===== src/rtl/ram_port_arbiter.sv =====
// ram_port_arbiter: shares one single-ported RAM between instruction
// fetch and data load/store; data wins unless instruction is starving.
// Ports: CLK/nRST; iREN/iaddr/iload/iwait (fetch); dREN/dWEN/daddr/
// dstore/dload/dwait (data); ramREN/ramWEN/ramaddr/ramstore/ramload/
// ram_ready (RAM side); ram_err (sticky grant timeout flag).
module ram_port_arbiter #(
    parameter int ADDR_W       = 32,
    parameter int STARVE_LIMIT = 3,
    parameter int TIMEOUT      = 255
) (
    input  logic              CLK,
    input  logic              nRST,
    input  logic              iREN,
    input  logic [ADDR_W-1:0] iaddr,
    output logic [31:0]       iload,
    output logic              iwait,
    input  logic              dREN,
    input  logic              dWEN,
    input  logic [ADDR_W-1:0] daddr,
    input  logic [31:0]       dstore,
    output logic [31:0]       dload,
    output logic              dwait,
    output logic              ramREN,
    output logic              ramWEN,
    output logic [ADDR_W-1:0] ramaddr,
    output logic [31:0]       ramstore,
    input  logic [31:0]       ramload,
    input  logic              ram_ready,
    output logic              ram_err
);

    localparam int SW = $clog2(STARVE_LIMIT + 1);
    localparam logic [SW-1:0] S_LIM = SW'(STARVE_LIMIT);
    localparam logic [7:0] TMO_LAST = 8'(TIMEOUT - 1);

    typedef enum logic [1:0] {
        IDLE   = 2'd0,
        IGRANT = 2'd1,
        DGRANT = 2'd2
    } state_t;

    state_t        state, next_state;
    logic [SW-1:0] starve_cnt;
    logic [7:0]    tmo_cnt;
    logic          dpend;
    logic          tmo_hit;
    logic          complete;
    logic          timeout;

    assign dpend   = dREN | dWEN;
    assign iload   = ramload;
    assign dload   = ramload;
    assign tmo_hit = (tmo_cnt == TMO_LAST) && !ram_ready;

    always_comb begin
        next_state = state;
        ramREN     = 1'b0;
        ramWEN     = 1'b0;
        ramaddr    = '0;
        ramstore   = '0;
        iwait      = iREN;
        dwait      = dpend;
        complete   = 1'b0;
        timeout    = 1'b0;
        unique case (state)
            IDLE: begin
                if (dpend && (!iREN || starve_cnt < S_LIM))
                    next_state = DGRANT;
                else if (iREN)
                    next_state = IGRANT;
            end
            IGRANT: begin
                ramREN  = iREN;
                ramaddr = iaddr;
                iwait   = ~ram_ready;
                if (!iREN) begin
                    next_state = IDLE;
                end else if (ram_ready) begin
                    next_state = IDLE;
                    complete   = 1'b1;
                end else if (tmo_hit) begin
                    next_state = IDLE;
                    timeout    = 1'b1;
                end
            end
            DGRANT: begin
                ramaddr  = daddr;
                ramstore = dstore;
                // a write wins when both enables are raised
                ramWEN   = dWEN;
                ramREN   = dREN & ~dWEN;
                dwait    = ~ram_ready;
                if (!dpend) begin
                    next_state = IDLE;
                end else if (ram_ready) begin
                    next_state = IDLE;
                    complete   = 1'b1;
                end else if (tmo_hit) begin
                    next_state = IDLE;
                    timeout    = 1'b1;
                end
            end
            default: next_state = IDLE;
        endcase
    end

    always_ff @(posedge CLK or negedge nRST) begin
        if (!nRST) begin
            state      <= IDLE;
            starve_cnt <= '0;
            tmo_cnt    <= '0;
            ram_err    <= 1'b0;
        end else begin
            state <= next_state;
            if (timeout)
                ram_err <= 1'b1;
            // grants are only entered from IDLE, so clearing here
            // is the same as clearing on grant entry
            if (state == IDLE)
                tmo_cnt <= '0;
            else if (!ram_ready && tmo_cnt != 8'hFF)
                tmo_cnt <= tmo_cnt + 8'd1;
            if (state == IDLE && !iREN)
                starve_cnt <= '0;
            else if (state == IGRANT && complete)
                starve_cnt <= '0;
            else if (state == DGRANT && complete && iREN
                     && starve_cnt < S_LIM)
                starve_cnt <= starve_cnt + 1'b1;
        end
    end

endmodule


===== config.mk =====
export PLATFORM = asap7
export DESIGN_NAME = ram_port_arbiter
export DESIGN_NICKNAME = d
export VERILOG_FILES = /design/src/rtl/ram_port_arbiter.sv
export SDC_FILE = /design/constraint.sdc
export NUM_CORES = 1
export LEC_CHECK = 0
export BUFFER_PORTS_ARGS = -buffer_cell BUFx3_ASAP7_75t_R
export CORE_MARGIN = 1
export CORE_UTILIZATION = 26
export CORNER = BC
export CTS_CLUSTER_DIAMETER = 50
export DETAILED_ROUTE_END_ITERATION = 7
export GPL_ROUTABILITY_DRIVEN = 0
export GPL_TIMING_DRIVEN = 0
export PLACE_DENSITY = 0.68
export SYNTH_ARGS = -nofsm -noshare
export SYNTH_HDL_FRONTEND = slang
export SYNTH_SLANG_ARGS = --single-unit
export TNS_END_PERCENT = 5

===== constraint.sdc =====
# times in ps, capacitances in fF
create_clock -name CLK -period 240 [get_ports CLK]
set_input_delay 36 -clock CLK [delete_from_list [all_inputs] [get_ports CLK]]
set_output_delay 36 -clock CLK [all_outputs]
set_load 0.5 [all_outputs]

==> flow_metrics.env, run 1 <==
export IMPL_path_clk_slew_ps=19
export IMPL_die_w_um=11.6
export IMPL_cts_tree="done"
export IMPL_timing_rr_start="tmo_cnt[4]"
export IMPL_fin_tns_setup_ps=0
export IMPL_drt_pass1_iterations=3
export IMPL_clkPwrFrac_pct=10.2
export IMPL_fin_skew_ps=2.18
export IMPL_required_ps=204
export IMPL_clk_latency_ps=32
export IMPL_cp_arrival_ps=195
export IMPL_synth_compound_area_share_pct=27.2
export IMPL_cts_setup_buffers=0
export IMPL_htree_levels=1
export IMPL_synth_fa_ha_area_share_pct=0
export IMPL_synth_distinct_cells=29
export IMPL_start_kind="register"
export IMPL_synthXorXnorAreaFrac_pct=0.665
export IMPL_regToRegSetupSlack_ps=68
export IMPL_grt_max_degree=14
export IMPL_synth_ff_type="DFFASRHQNx1"
export IMPL_cap_violations=0
export IMPL_synth_area_um2=24.1
export IMPL_vias_per_cell=5.81
export IMPL_grt_pass1_vias=2996
export IMPL_stdcell_area_um2=47.7
export IMPL_ios=267
export IMPL_path_cells="BUFx4f > INVx2 > AND2x2 > BUFx2 > AO22x1 > BUFx3"
export IMPL_crit_type="reg2out"
export IMPL_cp_max_fo=10
export IMPL_syn_inst=219
export IMPL_synth_yosys_seq_area_share_pct=20.4
export IMPL_diodes=0
export IMPL_internal_power_uw=476
export IMPL_final_cell_mix="BUFx3, BUFx2, AND3x1"
export IMPL_synth_comb_area_leader="compound AO/OA/AOI/OAI gates"
export IMPL_rows=35
export IMPL_ant_nets=0
export IMPL_io_buffers=234
export IMPL_setup_viol_count_final=0
export IMPL_cp_buffers_inverters=4
export IMPL_max_stage_delay_ps=43
export IMPL_cts_root_buf="BUFx2"
export IMPL_fin_crit_ps=231
export IMPL_dpl_cell_area_um2=47.2
export IMPL_synth_seq_cells=13
export IMPL_slowest_stage="DFFASRHQNx1"
export IMPL_rsz0062_at_grt="false"
export IMPL_async_flop_share_pct=100
export IMPL_clock_sinks=13
export IMPL_drc_errors=0
export IMPL_cellPowerDensity_nw_per_um2=15300
export IMPL_dieArea_um2=135
export IMPL_hold_violations=0
export IMPL_grt_pass1_wl_um=1530
export IMPL_combPwrFrac_pct=76.8
export IMPL_fmax_mhz=4340
export IMPL_slew_headroom_pct=86.1
export IMPL_drv_slew=0
export IMPL_period_share_pct=96.1
export IMPL_synth_area_leader_cell="BUFx2"
export IMPL_worstSetupStartpoint="state[1]"
export IMPL_p_leak_nw=28.9
export IMPL_drive_gt1_share_pct=71.9
export IMPL_cp_end_kind="primary output"
export IMPL_wl_um=1040
export IMPL_start_util_pct=26.7
export IMPL_via_count=3135
export IMPL_crit_family="buffers and inverters"
export IMPL_gr_total_overflow=0
export IMPL_clk_path_buf_depth=2
export IMPL_fill_cells=511
export IMPL_syn_mean_instance_area_um2=0.110
export IMPL_grt_use_total_pct=8.66
export IMPL_syn2layout_area_growth_pct=97.7
export IMPL_synth_simple_gate_area_share_pct=26.2
export IMPL_core_area_um2=90.3
export IMPL_p_sw_share_pct=35.0
export IMPL_hpwl_um=938
export IMPL_die_h_um=11.6
export IMPL_wire_per_inst_um=1.92
export IMPL_yosys_warnings=1
export IMPL_ys_top_cells_by_area="BUFx2, DFFASRHQNx1, AO22x1"
export IMPL_initialDrtViolationCount=37
export IMPL_cts_made_buffers=3
export IMPL_ir_worst_vdd_uv=3370
export IMPL_hold_path_class="in2async"
export IMPL_nNetsFinal=605
export IMPL_worstMarginPinSlew_ps=44.5
export IMPL_netlist_area_leader_share_pct=23.3
export IMPL_seqPwrFrac_pct=13.0
export IMPL_final_common_cell="BUFx3"
export IMPL_switchingPower_uw=256
export IMPL_status="finished, final reports clean"
-- logic make-up (layout without fill, tap and decap cells) --
kind of cell / Yosys count / after routing
compound gates: 52 / 52
xor+xnor: 1 / 1
buf+inv: 86 / 325
flops: 13 / 13
other cells: 1 / 13
simple gates: 66 / 66
-- Yosys cell counts, types with 2 or more instances --
cell type	number
NOR2x1	6
AND3x1	37
OA21x2	5
AO21x1	2
DFFASRHQNx1	13
BUFx2	77
OA211x2	4
AND5x1	2
INVx1	7
NOR3x1	2
NAND2x1	2
OAI21x1	4
AO22x1	33
OR2x2	2
OR3x1	6
AOI211x1	2
AND2x2	3
-- state kept, by name (all words and copies together) (netlist names) --
name	count
tmo_cnt	8
starve_cnt	2
ram_err	1
state	2
-- worst reg2reg max path: cells and delay by family (launching register included) --
kind                      cells  stage delay (ps)
and+or+nand+nor               3               76
DFF                           1               54
xor gates and xnor gates      1               31
-- metal layers --
layer | routed length (um) | track usage [%] | part of all wire [%]
M4 | 177 | 4.97 | 17
M2 | 336 | 17.9 | 32
M3 | 407 | 15.4 | 39
M7 | 0 | 0 | 0
M5 | 117 | 4.59 | 11
M6 | 0 | 0 | 0
-- layout make-up --
| type | count | area [um2] | area share [%] |
|---|---|---|---|
| clock buffers | 4 | 0.452 | 0.948 |
| multi-input cells | 119 | 13.0 | 27.4 |
| flip-flops and latches | 13 | 4.93 | 10.3 |
| repair buffers | 235 | 20.5 | 43.1 |
| tie cells | 13 | 0.569 | 1.19 |
| inverters | 8 | 0.365 | 0.765 |
| plain buffers | 78 | 5.73 | 12.0 |
| well taps | 70 | 2.04 | 4.28 |
-- worst paths after layout --
path | endpoint | cells past startpoint
setup / recovery | ramaddr[18] | 6
setup reg to reg | tmo_cnt[4] | 4
hold reg to reg | tmo_cnt[7] | 1
max in group asynchronous | state[0] | 2
hold / removal | ram_err | 2
min in group CLK | state[1] | 3
-- power groups by stage --
stage                     clock (mW)  combinational (mW)  sequential (mW)
after global routing          0.0779               0.589           0.0970
after global placement             0               0.564           0.0969
after floorplan                    0               0.263           0.0953
after CTS                     0.0761               0.567           0.0955
final                         0.0746               0.561           0.0954
after detailed placement           0               0.566           0.0975
-- repair_timing --
action | 4_1_cts | 5_1_grt
gates resized for setup | 0 | 0
hold buffers | 1 | 0
hold endpoints to repair | 6 | 0
-- per-stage QoR --
step,worst slack [ps],cells,hold WS (ps),util (%),power (mW)
final,9.41,540,11.5,52.8,0.731
after floorplan,73.2,231,19.1,-,0.359
after CTS,8.97,540,10.9,52.8,0.739
after global routing,0.0578,540,11.3,52.8,0.764
after global placement,48.7,535,40.3,52.2,0.661
after detailed placement,47.1,535,40.4,52.2,0.663
Power figures use the tool's default switching activity.
==> inputs of run 2 (changes only) <==
--- a/config.mk
+++ b/config.mk
@@ -7,13 +7,14 @@
 export LEC_CHECK = 0
 export BUFFER_PORTS_ARGS = -buffer_cell BUFx3_ASAP7_75t_R
 export CORE_MARGIN = 1
-export CORE_UTILIZATION = 26
+export CORE_UTILIZATION = 36
 export CORNER = BC
 export CTS_CLUSTER_DIAMETER = 50
 export DETAILED_ROUTE_END_ITERATION = 7
 export GPL_ROUTABILITY_DRIVEN = 0
 export GPL_TIMING_DRIVEN = 0
-export PLACE_DENSITY = 0.68
+export PLACE_DENSITY = 0.89
+export RECOVER_POWER = 25
 export SYNTH_ARGS = -nofsm -noshare
 export SYNTH_HDL_FRONTEND = slang
 export SYNTH_SLANG_ARGS = --single-unit
==> run 2 against run 1 <==
Critical path depth is the same. Non-clock buffer count shrank 1. Routed wire length shrank 0.96%. Largest power group unchanged. Global-route usage grew 2.8 points. Combinational power is essentially flat. Largest cell class unchanged. Sequential cell count is the same.
==> flow_metrics.env, run 2 (synthesis gave the netlist of run 1 again) <==
export IMPL_cts_resized=0
export IMPL_stdcell_area_um2=46.9
export IMPL_routed_wl_m4_um=248
export IMPL_htree_levels=1
export IMPL_fin_total_pwr_uw=704
export IMPL_clk_latency_ps=30
export IMPL_regMostFlops="tmo_cnt"
export IMPL_hpwl_um=941
export IMPL_cts_made_buffers=3
export IMPL_cts_setup_buffers=0
export IMPL_cp_arrival_ps=192
export IMPL_clk_path_buf_depth=2
export IMPL_status="finished, final reports clean"
export IMPL_core_area_um2=66.0
export IMPL_hold_violations=0
export IMPL_syn2layout_area_growth_pct=94.3
export IMPL_final_cell_mix="BUFx3, BUFx2, AND3x1"
export IMPL_drt_pass1_iterations=4
export IMPL_hold_buffers=0
export IMPL_path_clk_slew_ps=17
export IMPL_grt_pass1_wl_um=1500
export IMPL_start_kind="register"
export IMPL_slew_headroom_pct=85.9
export IMPL_ios=267
export IMPL_wl_um=1030
export IMPL_initialDrtViolationCount=84
export IMPL_vias_per_cell=5.98
export IMPL_hold_path_class="in2async"
export IMPL_internal_power_uw=450
export IMPL_dp_cells=525
export IMPL_via_count=3161
export IMPL_cp_end_kind="primary output"
export IMPL_rsz0062_at_grt="false"
export IMPL_clock_sinks=13
export IMPL_drc_errors=0
export IMPL_gr_total_overflow=0
export IMPL_switchingPower_uw=253
export IMPL_drive_gt1_share_pct=71.9
export IMPL_grt_pass1_vias=3182
export IMPL_wire_per_inst_um=1.95
export IMPL_cap_violations=0
export IMPL_dieArea_um2=104
export IMPL_grt_max_degree=14
export IMPL_largest_reg_flops=8
export IMPL_p_leak_nw=28.2
export IMPL_fin_crit_ps=228
export IMPL_start_util_pct=36.5
export IMPL_cts_tree="done"
export IMPL_drv_slew=0
export IMPL_setup_viol_count_final=0
export IMPL_drt_m2_wl_um=260
export IMPL_ir_worst_vdd_uv=4600
export IMPL_crit_type="reg2out"
export IMPL_grt_use_total_pct=11.5
export IMPL_cellPowerDensity_nw_per_um2=15000
export IMPL_seqPwrFrac_pct=13.7
export IMPL_rows=30
export IMPL_instances_no_fill=529
export IMPL_fin_util_pct=70.9
export IMPL_io_buffers=234
export IMPL_fin_tns_setup_ps=0
export IMPL_worstMarginPinSlew_ps=45.2
export IMPL_p_sw_share_pct=36.0
export IMPL_diodes=0
export IMPL_ant_nets=0
export IMPL_top_regs="tmo_cnt: 8 flops, starve_cnt: 2 flops, state: 2 flops"
export IMPL_cp_max_fo=10
export IMPL_fin_skew_ps=1.86
export IMPL_dpl_cell_area_um2=46.9
export IMPL_required_ps=204
export IMPL_final_common_cell="BUFx3"
export IMPL_combPwrFrac_pct=79.4
export IMPL_cts_root_buf="BUFx2"
export IMPL_nNetsFinal=604
export IMPL_die_h_um=10.2
export IMPL_die_w_um=10.2
export IMPL_clkPwrFrac_pct=6.9
export IMPL_fmax_mhz=4390
export IMPL_period_share_pct=94.9
export IMPL_wl_m3_um=390
[run 2: cell types whose count changed in the layout (fill, tap and decap cells not counted), sizes merged]
cell / before / now
BUF: 317 / 316
[run 2: area by class of cell]
class / instances / area (um2)
fill: 376 / 19.2
tie: 13 / 0.569
clock buffer: 4 / 0.292
buffer: 78 / 5.73
tap: 60 / 1.75
timing repair buffer: 234 / 20.2
sequential: 13 / 4.93
inverter: 8 / 0.365
multi-input combinational: 119 / 13.0
[run 2: power groups by stage]
| stage | combinational (mW) | clock (mW) | sequential (mW) |
|---|---|---|---|
| after floorplan | 0.263 | 0 | 0.0953 |
| after global placement | 0.559 | 0 | 0.0970 |
| after detailed placement | 0.564 | 0 | 0.0979 |
| after CTS | 0.565 | 0.0489 | 0.0963 |
| after global routing | 0.584 | 0.0512 | 0.0976 |
| final | 0.559 | 0.0485 | 0.0962 |
[run 2: routing by layer]
metal / GRT usage [%] / up-vias
M1: - / 1208
M2: 19.1 / 1462
M3: 20.1 / 346
M4: 11.6 / 143
M5: 6.72 / 2
M6: 0 / 0
M7: 0 / -
[run 2: worst max-delay path: stages, from the launching register on]
cell	delay [ps]
DFFASRHQNx1	43
BUFx4f	19
INVx2	14
AND2x2	23
BUFx2	23
AO22x1	23
BUFx3	13
[run 2: path summary, 6_finish.rpt]
check	startpoint	end	slack, ps	depth (start not counted)
max	state[1]	ramaddr[18]	12	6
min	nRST	tmo_cnt[4]	7	1
max reg2reg	tmo_cnt[4]	tmo_cnt[4]	68	4
min reg2reg	tmo_cnt[7]	tmo_cnt[7]	42	1
max in group asynchronous	nRST	tmo_cnt[1]	224	1
min in group CLK	iREN	state[1]	35	3
[run 2: stage by stage]
stage                     hold WS [ps]  setup slack [ps]
final                             6.99              12.3
after global routing              6.41              2.55
after CTS                         1.04              12.5
after detailed placement          40.6              48.5
after global placement            40.5              49.5
after floorplan                   19.1              73.2
==> inputs of run 3 (changes only) <==
--- a/config.mk
+++ b/config.mk
@@ -6,14 +6,16 @@
 export NUM_CORES = 1
 export LEC_CHECK = 0
 export BUFFER_PORTS_ARGS = -buffer_cell BUFx3_ASAP7_75t_R
+export CELL_PAD_IN_SITES_DETAIL_PLACEMENT = 0
+export CELL_PAD_IN_SITES_GLOBAL_PLACEMENT = 1
 export CORE_MARGIN = 1
-export CORE_UTILIZATION = 36
+export CORE_UTILIZATION = 22
 export CORNER = BC
 export CTS_CLUSTER_DIAMETER = 50
 export DETAILED_ROUTE_END_ITERATION = 7
 export GPL_ROUTABILITY_DRIVEN = 0
 export GPL_TIMING_DRIVEN = 0
-export PLACE_DENSITY = 0.89
+export PLACE_DENSITY_LB_ADDON = 0.1
 export RECOVER_POWER = 25
 export SYNTH_ARGS = -nofsm -noshare
 export SYNTH_HDL_FRONTEND = slang
==> run 3 against run 2 <==
Critical path type unchanged. Sequential share of layout area shrank 0.17 points. Combinational power is essentially flat. Setup slack lost 1.4 ps. Clock skew grew 0.81 ps. Fmax shrank 0.63%. Clock power grew 52%. Largest cell class unchanged. Count of clock-buffer cells in the layout is the same. Via count shrank 0.98%. Largest power group unchanged. Utilization shrank 26 points. Design area grew 1.7%. Register-to-register slack is essentially flat.
==> flow_metrics.env, run 3 (synthesis gave the netlist of run 1 again) <==
export IMPL_ant_nets=0
export IMPL_dieArea_um2=155
export IMPL_cp_end_kind="primary output"
export IMPL_required_ps=204
export IMPL_setup_slack_ps=10.9
export IMPL_drc_errors=0
export IMPL_period_share_pct=95.5
export IMPL_p_leak_nw=28.6
export IMPL_top_regs="tmo_cnt: 8 flops, starve_cnt: 2 flops, state: 2 flops"
export IMPL_cts_root_buf="BUFx2"
export IMPL_diodes=0
export IMPL_clk_latency_ps=32
export IMPL_final_common_cell="BUFx3"
export IMPL_wl_m3_um=404
export IMPL_cp_arrival_ps=193
export IMPL_ir_worst_vdd_uv=3870
export IMPL_cellPowerDensity_nw_per_um2=15200
export IMPL_routed_wl_m4_um=175
export IMPL_cts_made_buffers=3
export IMPL_initialDrtViolationCount=66
export IMPL_largest_reg_flops=8
export IMPL_fin_util_pct=44.6
export IMPL_io_buffers=234
export IMPL_start_kind="register"
export IMPL_slowest_stage="DFFASRHQNx1"
export IMPL_regMostFlops="tmo_cnt"
export IMPL_fin_total_pwr_uw=725
export IMPL_hpwl_um=926
export IMPL_drv_slew=0
export IMPL_clk_path_buf_depth=2
export IMPL_fin_skew_ps=2.67
export IMPL_drt_m2_wl_um=311
export IMPL_grt_pass1_vias=2933
export IMPL_drive_gt1_share_pct=72.0
export IMPL_grt_util_m4_pct=3.74
export IMPL_nNetsFinal=606
export IMPL_crit_family="buffers and inverters"
export IMPL_rows=38
export IMPL_fin_tns_setup_ps=0
export IMPL_cp_buffers_inverters=4
export IMPL_fmax_mhz=4360
export IMPL_max_stage_delay_ps=43
export IMPL_crit_type="reg2out"
export IMPL_worstMarginPinSlew_ps=45.0
export IMPL_dp_slack_ps=46.9
export IMPL_status="finished, final reports clean"
export IMPL_gr_total_overflow=0
export IMPL_die_w_um=12.5
export IMPL_ios=267
export IMPL_drt_pass1_iterations=2
export IMPL_cap_violations=0
export IMPL_via_count=3130
export IMPL_grt_pass1_wl_um=1460
export IMPL_slew_headroom_pct=85.9
export IMPL_syn2layout_area_growth_pct=97.6
export IMPL_vias_per_cell=5.72
export IMPL_wl_um=1040
export IMPL_rsz0062_at_grt="false"
export IMPL_path_clk_slew_ps=20
export IMPL_hold_violations=0
export IMPL_grt_use_total_pct=7.30
export IMPL_die_h_um=12.5
export IMPL_setup_viol_count_final=0
export IMPL_grt_use_m2_pct=14.3
export IMPL_htree_levels=1
export IMPL_cp_max_fo=10
export IMPL_regToRegSetupSlack_ps=69
export IMPL_hold_path_class="in2async"
export IMPL_cts_tree="done"
export IMPL_clock_sinks=13
export IMPL_hold_ws_ps=18.0
export IMPL_fin_crit_ps=229
export IMPL_fill_cells=618
export IMPL_start_util_pct=22.6
export IMPL_grt_m3_usage_pct=13.2
export IMPL_core_area_um2=107
export IMPL_grt_busiest_layer="M2"
export IMPL_final_cell_mix="BUFx3, BUFx2, AND3x1"
export IMPL_wire_per_inst_um=1.90
export IMPL_grt_max_degree=14
export IMPL_path_cells="BUFx4f > INVx2 > AND2x2 > BUFx2 > AO22x1 > BUFx3"
==> run 3: cell count changes in the layout (fill, tap and decap cells not counted) <==
| cell | delta |
|---|---|
| BUFx12 | +1 |
| BUFx3 | +1 |
==> run 3: layout make-up <==
| type | count | area, um2 | area share, % |
|---|---|---|---|
| Timing Repair Buffer | 236 | 20.3 | 42.7 |
| Multi-Input combinational cell | 119 | 13.0 | 27.4 |
| Buffer | 78 | 5.73 | 12.0 |
| Sequential cell | 13 | 4.93 | 10.3 |
| Tap cell | 76 | 2.22 | 4.65 |
| Tie cell | 13 | 0.569 | 1.19 |
| Clock buffer | 4 | 0.452 | 0.949 |
| Inverter | 8 | 0.365 | 0.765 |
==> run 3: power breakdown <==
part           internal [mW]  total (mW)  switching, mW
Sequential            0.0753      0.0953         0.0201
Clock                 0.0448      0.0738         0.0290
Combinational          0.354       0.556          0.202
Total                  0.474       0.725          0.251
==> run 3: final timing paths <==
kind | start | to | depth (start not counted)
max reg2reg | tmo_cnt[4] | tmo_cnt[4] | 4
min | nRST | tmo_cnt[4] | 2
min in group CLK | iREN | state[1] | 3
max | state[1] | ramaddr[0] | 6
min reg2reg | tmo_cnt[7] | tmo_cnt[7] | 1
max in group asynchronous | nRST | state[0] | 2
==> run 3: layer usage <==
metal,up-vias,share of wire [%]
M7,-,0
M6,0,0
M5,0,14
M4,156,17
M3,317,39
M2,1445,30
M1,1212,-
==> run 3: metrics by stage <==
stage	instance area, um2	std cells
5_1_grt	47.6	547
2_1_floorplan	24.6	231
6_report	47.6	547
3_5_place_dp	47.3	541
4_1_cts	47.9	546
3_3_place_gp	47.3	541
==> run 3: what timing repair did <==
| action | CTS | global route |
|---|---|---|
| resized for setup | 0 | 0 |
| hold endpoints to repair | 8 | 0 |
| hold buffers | 1 | 0 |
| setup buffers | 0 | 1 |
| setup endpoints to repair | 0 | 4 |
